File: src/rtl/haar_diff_if.sv
// Pixel-pair stream interface for the Haar difference unit.
//   master : drives valid_in/a/b, observes out/valid_out/sample_cnt (and avg)
//   slave  : the haar_diff datapath
// Optional macro HAAR_AVG_EN adds the avg (approximation coefficient) signal.
interface haar_diff_if #(
  parameter int unsigned DATA_W = 8,
  parameter int unsigned CNT_W  = 32
);
  logic              valid_in;
  logic [DATA_W-1:0] a;
  logic [DATA_W-1:0] b;
  logic [DATA_W-1:0] out;
  logic              valid_out;
  logic [CNT_W-1:0]  sample_cnt;
`ifdef HAAR_AVG_EN
  logic [DATA_W-1:0] avg;

  modport master (output valid_in, a, b, input out, valid_out, sample_cnt, avg);
  modport slave  (input valid_in, a, b, output out, valid_out, sample_cnt, avg);
`else
  modport master (output valid_in, a, b, input out, valid_out, sample_cnt);
  modport slave  (input valid_in, a, b, output out, valid_out, sample_cnt);
`endif
endinterface

File: src/rtl/haar_diff.sv
// Streaming 1-D Haar detail unit: out = ((a - b) >> 1) + 2^(DATA_W-1), offset binary.
// Two register stages, valid strobe travels with the data, no backpressure.
// Ports:
//   clk    rising-edge clock
//   rst_n  asynchronous active-low reset
//   bus    haar_diff_if.slave: valid_in, a, b in; out, valid_out, sample_cnt out
// Optional macro HAAR_AVG_EN adds avg = (a + b) >> 1, aligned with out.
module haar_diff #(
  parameter int unsigned DATA_W = 8,
  parameter int unsigned CNT_W  = 32
) (
  input  logic         clk,
  input  logic         rst_n,
  haar_diff_if.slave   bus
);

  // Adding 2^DATA_W before the halving keeps the difference non-negative, so a
  // logical shift gives floor((a-b)/2) + 2^(DATA_W-1) directly.
  localparam logic [DATA_W:0] BIAS = {1'b1, {DATA_W{1'b0}}};

  logic              r_v1;
  logic [DATA_W-1:0] r_a1;
  logic [DATA_W-1:0] r_b1;
  logic              r_v2;
  logic [DATA_W-1:0] r_out;
  logic [CNT_W-1:0]  r_cnt;
  logic [DATA_W-1:0] w_out;

  assign w_out = DATA_W'((({1'b0, r_a1} + BIAS) - {1'b0, r_b1}) >> 1);

  // Stage 1: capture the incoming pair and its valid.
  always_ff @(posedge clk or negedge rst_n) begin
    if (!rst_n) begin
      r_v1 <= 1'b0;
      r_a1 <= '0;
      r_b1 <= '0;
    end else begin
      r_v1 <= bus.valid_in;
      r_a1 <= bus.a;
      r_b1 <= bus.b;
    end
  end

  // Stage 2: result register, holds its value through bubbles.
  always_ff @(posedge clk or negedge rst_n) begin
    if (!rst_n) begin
      r_v2  <= 1'b0;
      r_out <= '0;
    end else begin
      r_v2 <= r_v1;
      if (r_v1) r_out <= w_out;
    end
  end

  // Accepted-pair counter, wraps naturally.
  always_ff @(posedge clk or negedge rst_n) begin
    if (!rst_n) r_cnt <= '0;
    else if (bus.valid_in) r_cnt <= r_cnt + CNT_W'(1);
  end

  assign bus.out        = r_out;
  assign bus.valid_out  = r_v2;
  assign bus.sample_cnt = r_cnt;

`ifdef HAAR_AVG_EN
  logic [DATA_W-1:0] r_avg;
  logic [DATA_W-1:0] w_avg;

  assign w_avg = DATA_W'(({1'b0, r_a1} + {1'b0, r_b1}) >> 1);

  // Approximation coefficient, pipelined identically to out.
  always_ff @(posedge clk or negedge rst_n) begin
    if (!rst_n) r_avg <= '0;
    else if (r_v1) r_avg <= w_avg;
  end

  assign bus.avg = r_avg;
`endif

endmodule

File: src/flat_wrapper.sv
// flat-port wrapper written by rule: the top's interface ports become plain ports
module haar_diff_flat 
#(
  parameter int unsigned DATA_W = 8,
  parameter int unsigned CNT_W  = 32
)
  (clk, rst_n, bus_valid_in, bus_a, bus_b, bus_out, bus_valid_out, bus_sample_cnt);
  haar_diff_if #(.DATA_W(DATA_W), .CNT_W(CNT_W)) bus_i ();
  input  logic clk;
  input  logic rst_n;
  input wire logic [$bits(bus_i.valid_in)-1:0] bus_valid_in;
  input wire logic [$bits(bus_i.a)-1:0] bus_a;
  input wire logic [$bits(bus_i.b)-1:0] bus_b;
  output wire logic [$bits(bus_i.out)-1:0] bus_out;
  output wire logic [$bits(bus_i.valid_out)-1:0] bus_valid_out;
  output wire logic [$bits(bus_i.sample_cnt)-1:0] bus_sample_cnt;
  assign bus_i.valid_in = bus_valid_in;
  assign bus_i.a = bus_a;
  assign bus_i.b = bus_b;
  assign bus_out = bus_i.out;
  assign bus_valid_out = bus_i.valid_out;
  assign bus_sample_cnt = bus_i.sample_cnt;
  haar_diff #(.DATA_W(DATA_W), .CNT_W(CNT_W)) u_core (.clk(clk), .rst_n(rst_n), .bus(bus_i));
endmodule
File: config.mk
export PLATFORM = ihp-sg13g2
export DESIGN_NAME = haar_diff_flat
export DESIGN_NICKNAME = d
export VERILOG_FILES = /design/src/rtl/haar_diff_if.sv /design/src/rtl/haar_diff.sv /design/src/flat_wrapper.sv
export SDC_FILE = /design/constraint.sdc
export NUM_CORES = 1
export LEC_CHECK = 0
export BUFFER_PORTS_ARGS = -buffer_cell sg13g2_buf_2
export CORE_MARGIN = 18
export CORE_UTILIZATION = 30
export CTS_BUF_LIST = sg13g2_buf_2
export CTS_CLUSTER_SIZE = 5
export DETAILED_ROUTE_END_ITERATION = 10
export PLACE_DENSITY = 0.59
export RECOVER_POWER = 50
export SLEW_MARGIN = 20
export SYNTH_ARGS = -nofsm -noshare
export SYNTH_HDL_FRONTEND = slang
export SYNTH_SLANG_ARGS = --single-unit
File: constraint.sdc
create_clock -name clk -period 1.7 [get_ports clk]
set_clock_uncertainty 0.2 [all_clocks]
set_input_delay 0.34 -clock clk [delete_from_list [all_inputs] [get_ports clk]]
set_output_delay 0.34 -clock clk [all_outputs]
set_load 0.1 [all_outputs]
==> results of run 1 <==
-- cell type report --
class / instances / share of cell area
clock buffers: 25 / 0.0404
clock inverters: 6 / 0.00581
inverters: 9 / 0.00872
multi-input cells: 126 / 0.260
flip-flops and latches: 58 / 0.510
repair buffers: 100 / 0.176
-- report_power, final --
group,switching [uW],internal (uW),total [uW]
combinational,500,175,675
clock,352,293,645
sequential,70.0,2000,2070
-- per-stage QoR --
step	setup WS, ns	area (sq um)
2_1_floorplan	-0.201	4400
3_3_place_gp	0.00622	5060
3_5_place_dp	-0.0487	5060
4_1_cts	0.0412	5600
5_1_grt	-0.0259	5620
6_report	0.110	5620
-- cell usage after synthesis (all sizes together) --
master / n / share of area
a221oi: 4 / 0.013
a21o: 4 / 0.012
buf: 2 / 0.0071
nor3: 1 / 0.0021
a21oi: 6 / 0.012
nor4: 1 / 0.0050
and4: 3 / 0.010
or2: 1 / 0.0021
xnor2: 27 / 0.090
nand3: 7 / 0.015
nor2: 10 / 0.017
dfrbpq: 58 / 0.65
and2: 4 / 0.0087
nand4: 6 / 0.015
nand2: 16 / 0.027
inv: 9 / 0.011
nand2b: 6 / 0.012
and3: 4 / 0.012
mux2: 4 / 0.017
nand3b: 1 / 0.0029
o21ai: 2 / 0.0041
nor2b: 5 / 0.010
xor2: 14 / 0.046
-- registers in the layout, summed over array words and instances, names as in the netlist --
signal                 flops
u_core.bus.out             8
u_core.r_v1                1
u_core.r_b1                8
u_core.bus.valid_out       1
u_core.bus.sample_cnt     32
u_core.r_a1                8
-- worst min path at each step --
stage                                         start                        end  slack [ns]  cells past startpoint
after global routing                   bus_valid_in   u_core.bus.sample_cnt[3]         0.1                      4
after detailed placement  u_core.bus.sample_cnt[31]  u_core.bus.sample_cnt[31]        0.07                      1
after global placement    u_core.bus.sample_cnt[31]  u_core.bus.sample_cnt[31]        0.07                      1
after floorplan                         u_core.r_v1       u_core.bus.valid_out        0.02                      0
after CTS                                     rst_n             u_core.r_a1[0]        0.06                      1
final                     u_core.bus.sample_cnt[31]  u_core.bus.sample_cnt[31]        0.08                      1
-- repair_timing --
item,4_1_cts,5_1_grt
setup buffers,0,3
gates resized for setup,0,2
hold buffers,17,0
endpoints found under the hold margin,17,0
setup endpoints to repair,0,9
-- layer usage --
metal,global-route usage,routed length [microns]
Metal3,0.0676,3100
Metal2,0.125,4540
Metal5,0,0
Metal4,0,52
-- critical path, delay by kind of cell (launching register included) --
family | cells | cell delay, ns
AOI/OAI and AO/OA | 6 | 0.82
and+or+nand+nor | 1 | 0.14
DFF | 1 | 0.18
buffers and inverters | 1 | 0.10
-- cells by family after synthesis --
logic type             Yosys count
flip-flops                      58
AO/OA/AOI/OAI                   16
multiplexers                     4
AND/OR/NAND/NOR                 65
XOR/XNOR                        41
buffers and inverters           11
==> metrics, run 1 <==
static leakage=0.560 uW; initial antenna violation count=0; DRC viols=0; multiplexer share of the synthesized area=0.0166; crit path cell chain=nand2b_2, o21ai_1, a21o_1, a221oi_1, buf_2, a21o_1, a21o_1, a221oi_1; post-synthesis sequential area ratio=0.650; register area=2860 sq um; worst reg2reg endpoint=u_core.bus.out[6]; Slew @ Worst Pin=0.227 ns; CP dominant cell by count=a21o_1; io pins=60; status=complete, but fails checks; wire per inst=23.7 microns; Setup Crit Path Kind=register to register; DP Cell Count=273; crit-path max FO=4; first-pass GRT wire length=12000 microns; Startpoint Class=register; post-synthesis register bit count=58; DR vias/cell=5.19; fill count=889; P per Cell Area=604 nW/um^2; Fin. Hold Viols=0; period utilization=0.935; largest net degree at the start of global routing=17; slowest CP cell=dfrbpq_1; Reg2Reg Depth=8; Area Overhead vs Synth=28.4%; Clock Path Buffers=2; dpl hpwl=5590 microns; Peak supply drop=4.34 mV; Initial DRC Count=63; synth warn=1; DR vias=1680; syn_nets=214; Well Taps=0; Worst path max stage delay=0.18 ns; gr usage total=0.0466; Fin Setup TNS=0 ns; Die Footprint=24600 sq um; clock sinks=58; WL final=7690 microns; clock slew at reported path FFs=0.06 ns; Clock Latency Late Sink=0.33 ns; WP data required=1.68 ns; Max Slew Vio Count=0; f_max=629 MHz; critical path capture point type=register; area of the multi-input gates=1460 sq um; clk root buf=buf_2; number of global-route vias before repair=1812; flop-to-flop setup slack=0.11 ns; Detail Route Antenna Nets=0; Num CTS Buffers=17; most common cell after layout, fill and taps aside=buf_2; Mean Syn Cell Area=22.4 sq um; RSZ-0062 raised after global routing=yes; post-synthesis simple-gate area fraction=0.138; failing checks=fanout limit; crit path from=u_core.r_a1[0]; Tmin final=1.59 ns; GR Overflow Total=0; total power=3390 uW; pins over their fanout limit=1; Finished Layout Cells=324; synth unique cells=26; Starting Density=0.310; IO buf count=59; MaxCap Viol Count=0; TritonRoute pass-1 iters=4; Die Span X=157 microns; # diodes=0; worst setup path end=u_core.bus.out[6]; Compound-Gate Fraction of Synth Area=0.0415; Die H=157 microns; Post-Synthesis Cells=195; final core area utilization=0.398; share of cells above drive strength 1=0.309; row cnt=31; Final setup viols=0; reg2reg start=u_core.r_a1[0]; Mapped Area=4370 sq um; Arr. time, crit path=1.57 ns; Hold WS=0.0826 ns; Slew headroom=0.909; largest family of logic cells by synthesized area=simple AND/OR/NAND/NOR gates; CTS tree=done; min-delay worst type=register to register; xor and xnor area share after synthesis=0.136; core area=14100 sq um; RePlAce Congestion=0.489; nets=331; most frequent cells in the layout=buf_2 (84), dfrbpq_1 (46), xnor2_1 (27); H-tree depth=4
(Power assumes the default switching activity.)
==> run 2, diff against run 1 <==
PLACE_DENSITY = 0.49   (was 0.59)
==> run 2 against run 1 <==
The flow still finishes with violations (fanout limit). Combinational power decreased by 1%. Sequential share of layout area rose by 0.18 points. Cell count is 1.2% lower. Register-to-register slack gained 0.03 ns. Critical path depth stayed put. Total power decreased by 0.84%. Non-clock buffer count shrank 4. Critical path type unchanged. Critical endpoint is now u_core.bus.sample_cnt[19]. Largest power group unchanged.
==> metrics, run 2 (synthesized netlist as in run 1, its figures left out) <==
wire per inst=23.6 microns (-0.61%); post-layout instance area=5590 sq um (-0.42%); register area=2860 sq um (about the same); DP Cell Count=270 (-1.1%); Starting Density=0.310 (unchanged); Detail Route Antenna Nets=0 (unchanged); DR vias=1628 (-3.1%); Final setup viols=0 (unchanged); worst reg2reg endpoint=u_core.bus.sample_cnt[19]; io pins=60 (unchanged); # diodes=0 (unchanged); initial antenna violation count=0 (unchanged); crit path from=u_core.bus.sample_cnt[5]; area of the multi-input gates=1460 sq um (+0.12%); Arr. time, crit path=1.58 ns (about the same); number of global-route vias before repair=1841 (+1.6%); WL Metal3=3170 microns (+2.3%); Setup Crit Path Kind=register to register; clock sinks=58 (unchanged); flop-to-flop setup slack=0.14 ns (+0.03 ns); worst setup path end=u_core.bus.sample_cnt[19]; most frequent cells in the layout=buf_2 (82), dfrbpq_1 (47), xnor2_1 (27); f_max=640 MHz (+1.8%); WL final=7550 microns (-1.8%); Clock Latency Late Sink=0.33 ns (about the same); nets=327 (-1.2%); status=complete, but fails checks; WP data required=1.72 ns (+0.04 ns); RSZ-0062 raised after global routing=no; clock slew at reported path FFs=0.06 ns (about the same); first-pass GRT wire length=12100 microns (+1.4%); share of cells above drive strength 1=0.306 (-0.00239); reg2reg start=u_core.bus.sample_cnt[5]; Startpoint Class=register; Well Taps=0 (unchanged); Fin. Hold Viols=0 (unchanged); critical path capture point type=register; Fin Setup TNS=0 ns (unchanged); Die H=157 microns (unchanged); largest net degree at the start of global routing=17 (unchanged); failing checks=fanout limit; RePlAce Congestion=0.502 (+2.5%); period utilization=0.919 (-0.0163); Area Overhead vs Synth=27.9%; Metal2 wire length=4340 microns (-4.5%); Reg2Reg Depth=8 (unchanged); MaxCap Viol Count=0 (unchanged); Clock Path Buffers=2 (unchanged); CTS tree=done; Tmin final=1.56 ns (-0.0277 ns); Slew headroom=0.905 (-0.00439); Slew @ Worst Pin=0.238 ns (+0.0110 ns); pins over their fanout limit=1 (unchanged); IO buf count=59 (unchanged); min-delay worst type=register to register; Initial DRC Count=54 (-14%); P per Cell Area=601 nW/um^2 (-0.42%); gr usage total=0.0469 (+0.000287); Max Slew Vio Count=0 (unchanged); pre-CTS setup slack=0.00410 ns (+0.0528 ns); core area=14100 sq um (unchanged); hold_sp=u_core.bus.sample_cnt[10]; Area after DPL=5040 sq um (-0.36%); GR Overflow Total=0 (unchanged); uppermost layer routed=Metal4; row cnt=31 (unchanged); H-tree depth=4 (unchanged); Peak supply drop=14.8 mV (+240%); fill count=884 (-0.56%); Num CTS Buffers=17 (unchanged); clk root buf=buf_2; Die Footprint=24600 sq um (unchanged); Setup WS post-layout=0.138 ns (+0.0277 ns); DRC viols=0 (unchanged); most common cell after layout, fill and taps aside=buf_2; Die Span X=157 microns (unchanged); dpl hpwl=5670 microns (+1.4%); static leakage=0.563 uW (+0.51%); number of flip-flops in the largest register=32 (unchanged); crit-path max FO=5 (+1); Finished Layout Cells=320 (-1.2%); WL Metal4=42 microns (-19%); Hold WS=0.0894 ns (+0.00686 ns); DR vias/cell=5.09 (-1.9%); TritonRoute pass-1 iters=4 (unchanged)
run 2: layout make-up:
type                    count  share of cell area
clock inverters             6             0.00584
repair buffers             96               0.172
multi-input cells         126               0.261
clock buffers              25              0.0405
flip-flops and latches     58               0.512
inverters                   9             0.00876
run 2: timing repair:
action / in CTS / in global routing
gates resized for setup: 0 / 2
setup buffers: 0 / 1
endpoints found under the setup margin: 0 / 5
hold buffers: 16 / 2
endpoints found under the hold margin: 16 / 3
run 2: report_power, final:
group | internal, uW | switching (uW) | total, uW
Sequential | 2000 | 70.9 | 2070
Clock | 293 | 333 | 626
Combinational | 174 | 492 | 666
run 2: worst max-delay path, cell delays in order, from the launching register on:
cell	delay (ns)
dfrbpq_2	0.21
nand4_1	0.11
buf_2	0.11
nor4_2	0.15
buf_2	0.14
and4_1	0.18
and3_1	0.15
nand3_1	0.10
xnor2_1	0.10
run 2: how the worst min path moves through the flow:
stage	to	slack (ns)	cells after the start
2_1_floorplan	u_core.bus.valid_out	0.02	0
3_3_place_gp	u_core.bus.sample_cnt[9]	0.08	1
3_5_place_dp	u_core.bus.sample_cnt[11]	0.08	1
4_1_cts	u_core.bus.sample_cnt[8]	0.001	1
5_1_grt	u_core.bus.sample_cnt[3]	0.09	4
6_report	u_core.bus.sample_cnt[10]	0.09	1
run 2: metal layers:
metal,vias to the layer above,track usage
Metal1,931,-
Metal2,686,0.120
Metal3,11,0.0730
Metal4,0,0
Metal5,-,0
run 2: per-stage QoR:
step,util,power [uW]
2_1_floorplan,-,2580
3_3_place_gp,0.357,2750
3_5_place_dp,0.357,2750
4_1_cts,0.394,3400
5_1_grt,0.396,3510
6_report,0.396,3360
==> run 3, diff against run 2 <==
MAX_ROUTING_LAYER = Metal4   (was not set)
==> run 3 against run 2 <==
The run still ends with fanout limit unresolved. Critical path type unchanged. Final area did not move. Critical path depth is the same. Flip-flop and latch count did not move. Maximum frequency shrank 0.30%. Largest power group unchanged. Count of clock-buffer cells in the layout is the same. First-iteration DRC count is 33% higher. Wire length fell by 0.32%.
==> metrics, run 3 (synthesized netlist as in run 1, its figures left out) <==
status=complete, but fails checks; failing checks=fanout limit; Fin. Hold Viols=0 (unchanged); Tmin final=1.57 ns (+0.00462 ns); MaxCap Viol Count=0 (unchanged); nets=327 (unchanged); clock share of power=0.186 (about the same); static leakage=0.563 uW (unchanged); clk root buf=buf_2; fill count=884 (unchanged); io pins=60 (unchanged); Startpoint Class=register; register area=2860 sq um (unchanged); Initial DRC Count=72 (+33%); initial antenna violation count=0 (unchanged); Sw Share=0.267 (+0.000602); WL Metal4=80 microns (+90%); pins over their fanout limit=1 (unchanged); Peak supply drop=14.8 mV (about the same); DP Cell Count=270 (unchanged); Max Slew Vio Count=0 (unchanged); Slew @ Worst Pin=0.244 ns (+0.00564 ns); DRC viols=0 (unchanged); dpl hpwl=5670 microns (unchanged); Detail Route Antenna Nets=0 (unchanged); total power=3360 uW (about the same); Clock Latency Late Sink=0.32 ns (about the same); Int Pwr=2460 uW (about the same); WL final=7530 microns (-0.32%); number of global-route vias before repair=1861 (+1.1%); share of cells above drive strength 1=0.306 (unchanged); Finished Layout Cells=320 (unchanged); combinational fraction of design power=0.198 (about the same); number of flip-flops in the largest register=32 (unchanged); Slew headroom=0.903 (-0.00225); most frequent cells in the layout=buf_2 (82), dfrbpq_1 (47), xnor2_1 (27); critical path capture point type=register; H-tree depth=4 (unchanged); CTS tree=done; IO buf count=59 (unchanged); TritonRoute pass-1 iters=4 (unchanged); RePlAce Congestion=0.622 (+24%); wire per inst=23.5 microns (-0.32%); gr usage total=0.0645 (+0.0176); WP data required=1.71 ns (about the same); Final setup viols=0 (unchanged); sw power=899 uW (+0.30%); clock sinks=58 (unchanged); Die Footprint=24600 sq um (unchanged); WL Metal3=3220 microns (+1.5%); Flop pwr share=0.615 (about the same); row cnt=31 (unchanged); DR vias=1624 (-0.25%); Well Taps=0 (unchanged); f_max=638 MHz (-0.30%); Die H=157 microns (unchanged); Clock Path Buffers=2 (unchanged); clock slew at reported path FFs=0.06 ns (about the same); period utilization=0.922 (+0.00272); crit-path max FO=5 (unchanged); # diodes=0 (unchanged); most common cell after layout, fill and taps aside=buf_2; largest net degree at the start of global routing=17 (unchanged); Setup Crit Path Kind=register to register; Setup WS post-layout=0.133 ns (-0.00462 ns); min-delay worst type=register to register; Starting Density=0.310 (unchanged); core area=14100 sq um (unchanged); DR vias/cell=5.08 (-0.25%); P per Cell Area=601 nW/um^2 (about the same); Metal2 wire length=4230 microns (-2.5%); area of the multi-input gates=1460 sq um (unchanged); RSZ-0062 raised after global routing=no; pre-CTS setup slack=0.00410 ns (unchanged); Area Overhead vs Synth=27.9% (unchanged); GR Overflow Total=0 (unchanged); Die Span X=157 microns (unchanged); Num CTS Buffers=17 (unchanged); first-pass GRT wire length=12100 microns (-0.12%); Arr. time, crit path=1.57 ns (about the same); Hold WS=0.0894 ns (-0.0000647 ns)
-- run 3: what timing repair did --
action / CTS / global route
hold buffers: 16 / 2
gates resized for setup: 0 / 2
setup buffers: 0 / 1
endpoints found under the setup margin: 0 / 5
hold endpoints to repair: 16 / 3
-- run 3: layer usage --
| metal | GRT usage | part of all wire | vias to the layer above |
|---|---|---|---|
| Metal1 | - | - | 932 |
| Metal2 | 0.116 | 0.56 | 680 |
| Metal3 | 0.0744 | 0.43 | 12 |
| Metal4 | 0 | 0.011 | 0 |
| Metal5 | - | 0 | - |
-- run 3: worst max-delay path, stage by stage (launching register included) --
cell	delay [ns]
dfrbpq_2	0.21
nand4_1	0.11
buf_2	0.11
nor4_2	0.15
buf_2	0.14
and4_1	0.18
and3_1	0.15
nand3_1	0.10
xnor2_1	0.10
-- run 3: layout make-up --
class | count | area share
Timing Repair Buffer | 96 | 0.172
Multi-Input combinational cell | 126 | 0.261
Sequential cell | 58 | 0.512
Inverter | 9 | 0.00876
Clock inverter | 6 | 0.00584
Clock buffer | 25 | 0.0405
-- run 3: per-stage QoR --
stage | setup TNS (ns) | area [sq um] | utilization
6_report | 0 | 5590 | 0.396
5_1_grt | 0 | 5590 | 0.396
4_1_cts | 0 | 5560 | 0.394
3_5_place_dp | 0 | 5040 | 0.357
3_3_place_gp | 0 | 5040 | 0.357
2_1_floorplan | -0.502 | 4400 | -
-- run 3: worst paths after layout --
path                                           startpoint  cells past startpoint                        end  slack, ns
max in group asynchronous                           rst_n                      4          u_core.bus.out[1]       0.33
min in group asynchronous                           rst_n                      2   u_core.bus.sample_cnt[8]       0.42
worst min-delay path            u_core.bus.sample_cnt[10]                      1  u_core.bus.sample_cnt[10]       0.09
worst max-delay path             u_core.bus.sample_cnt[5]                      8  u_core.bus.sample_cnt[19]       0.13
worst max register to register   u_core.bus.sample_cnt[5]                      8  u_core.bus.sample_cnt[19]       0.13
worst min register to register  u_core.bus.sample_cnt[10]                      1  u_core.bus.sample_cnt[10]       0.09
-- run 3: power groups by stage --
stage | registers [uW] | clock network, uW | logic, uW
finish | 2070 | 627 | 667
global route | 2080 | 723 | 704
CTS | 2070 | 654 | 673
detailed placement | 2100 | 0 | 650
global placement | 2100 | 0 | 648
floorplan | 2470 | 0 | 110
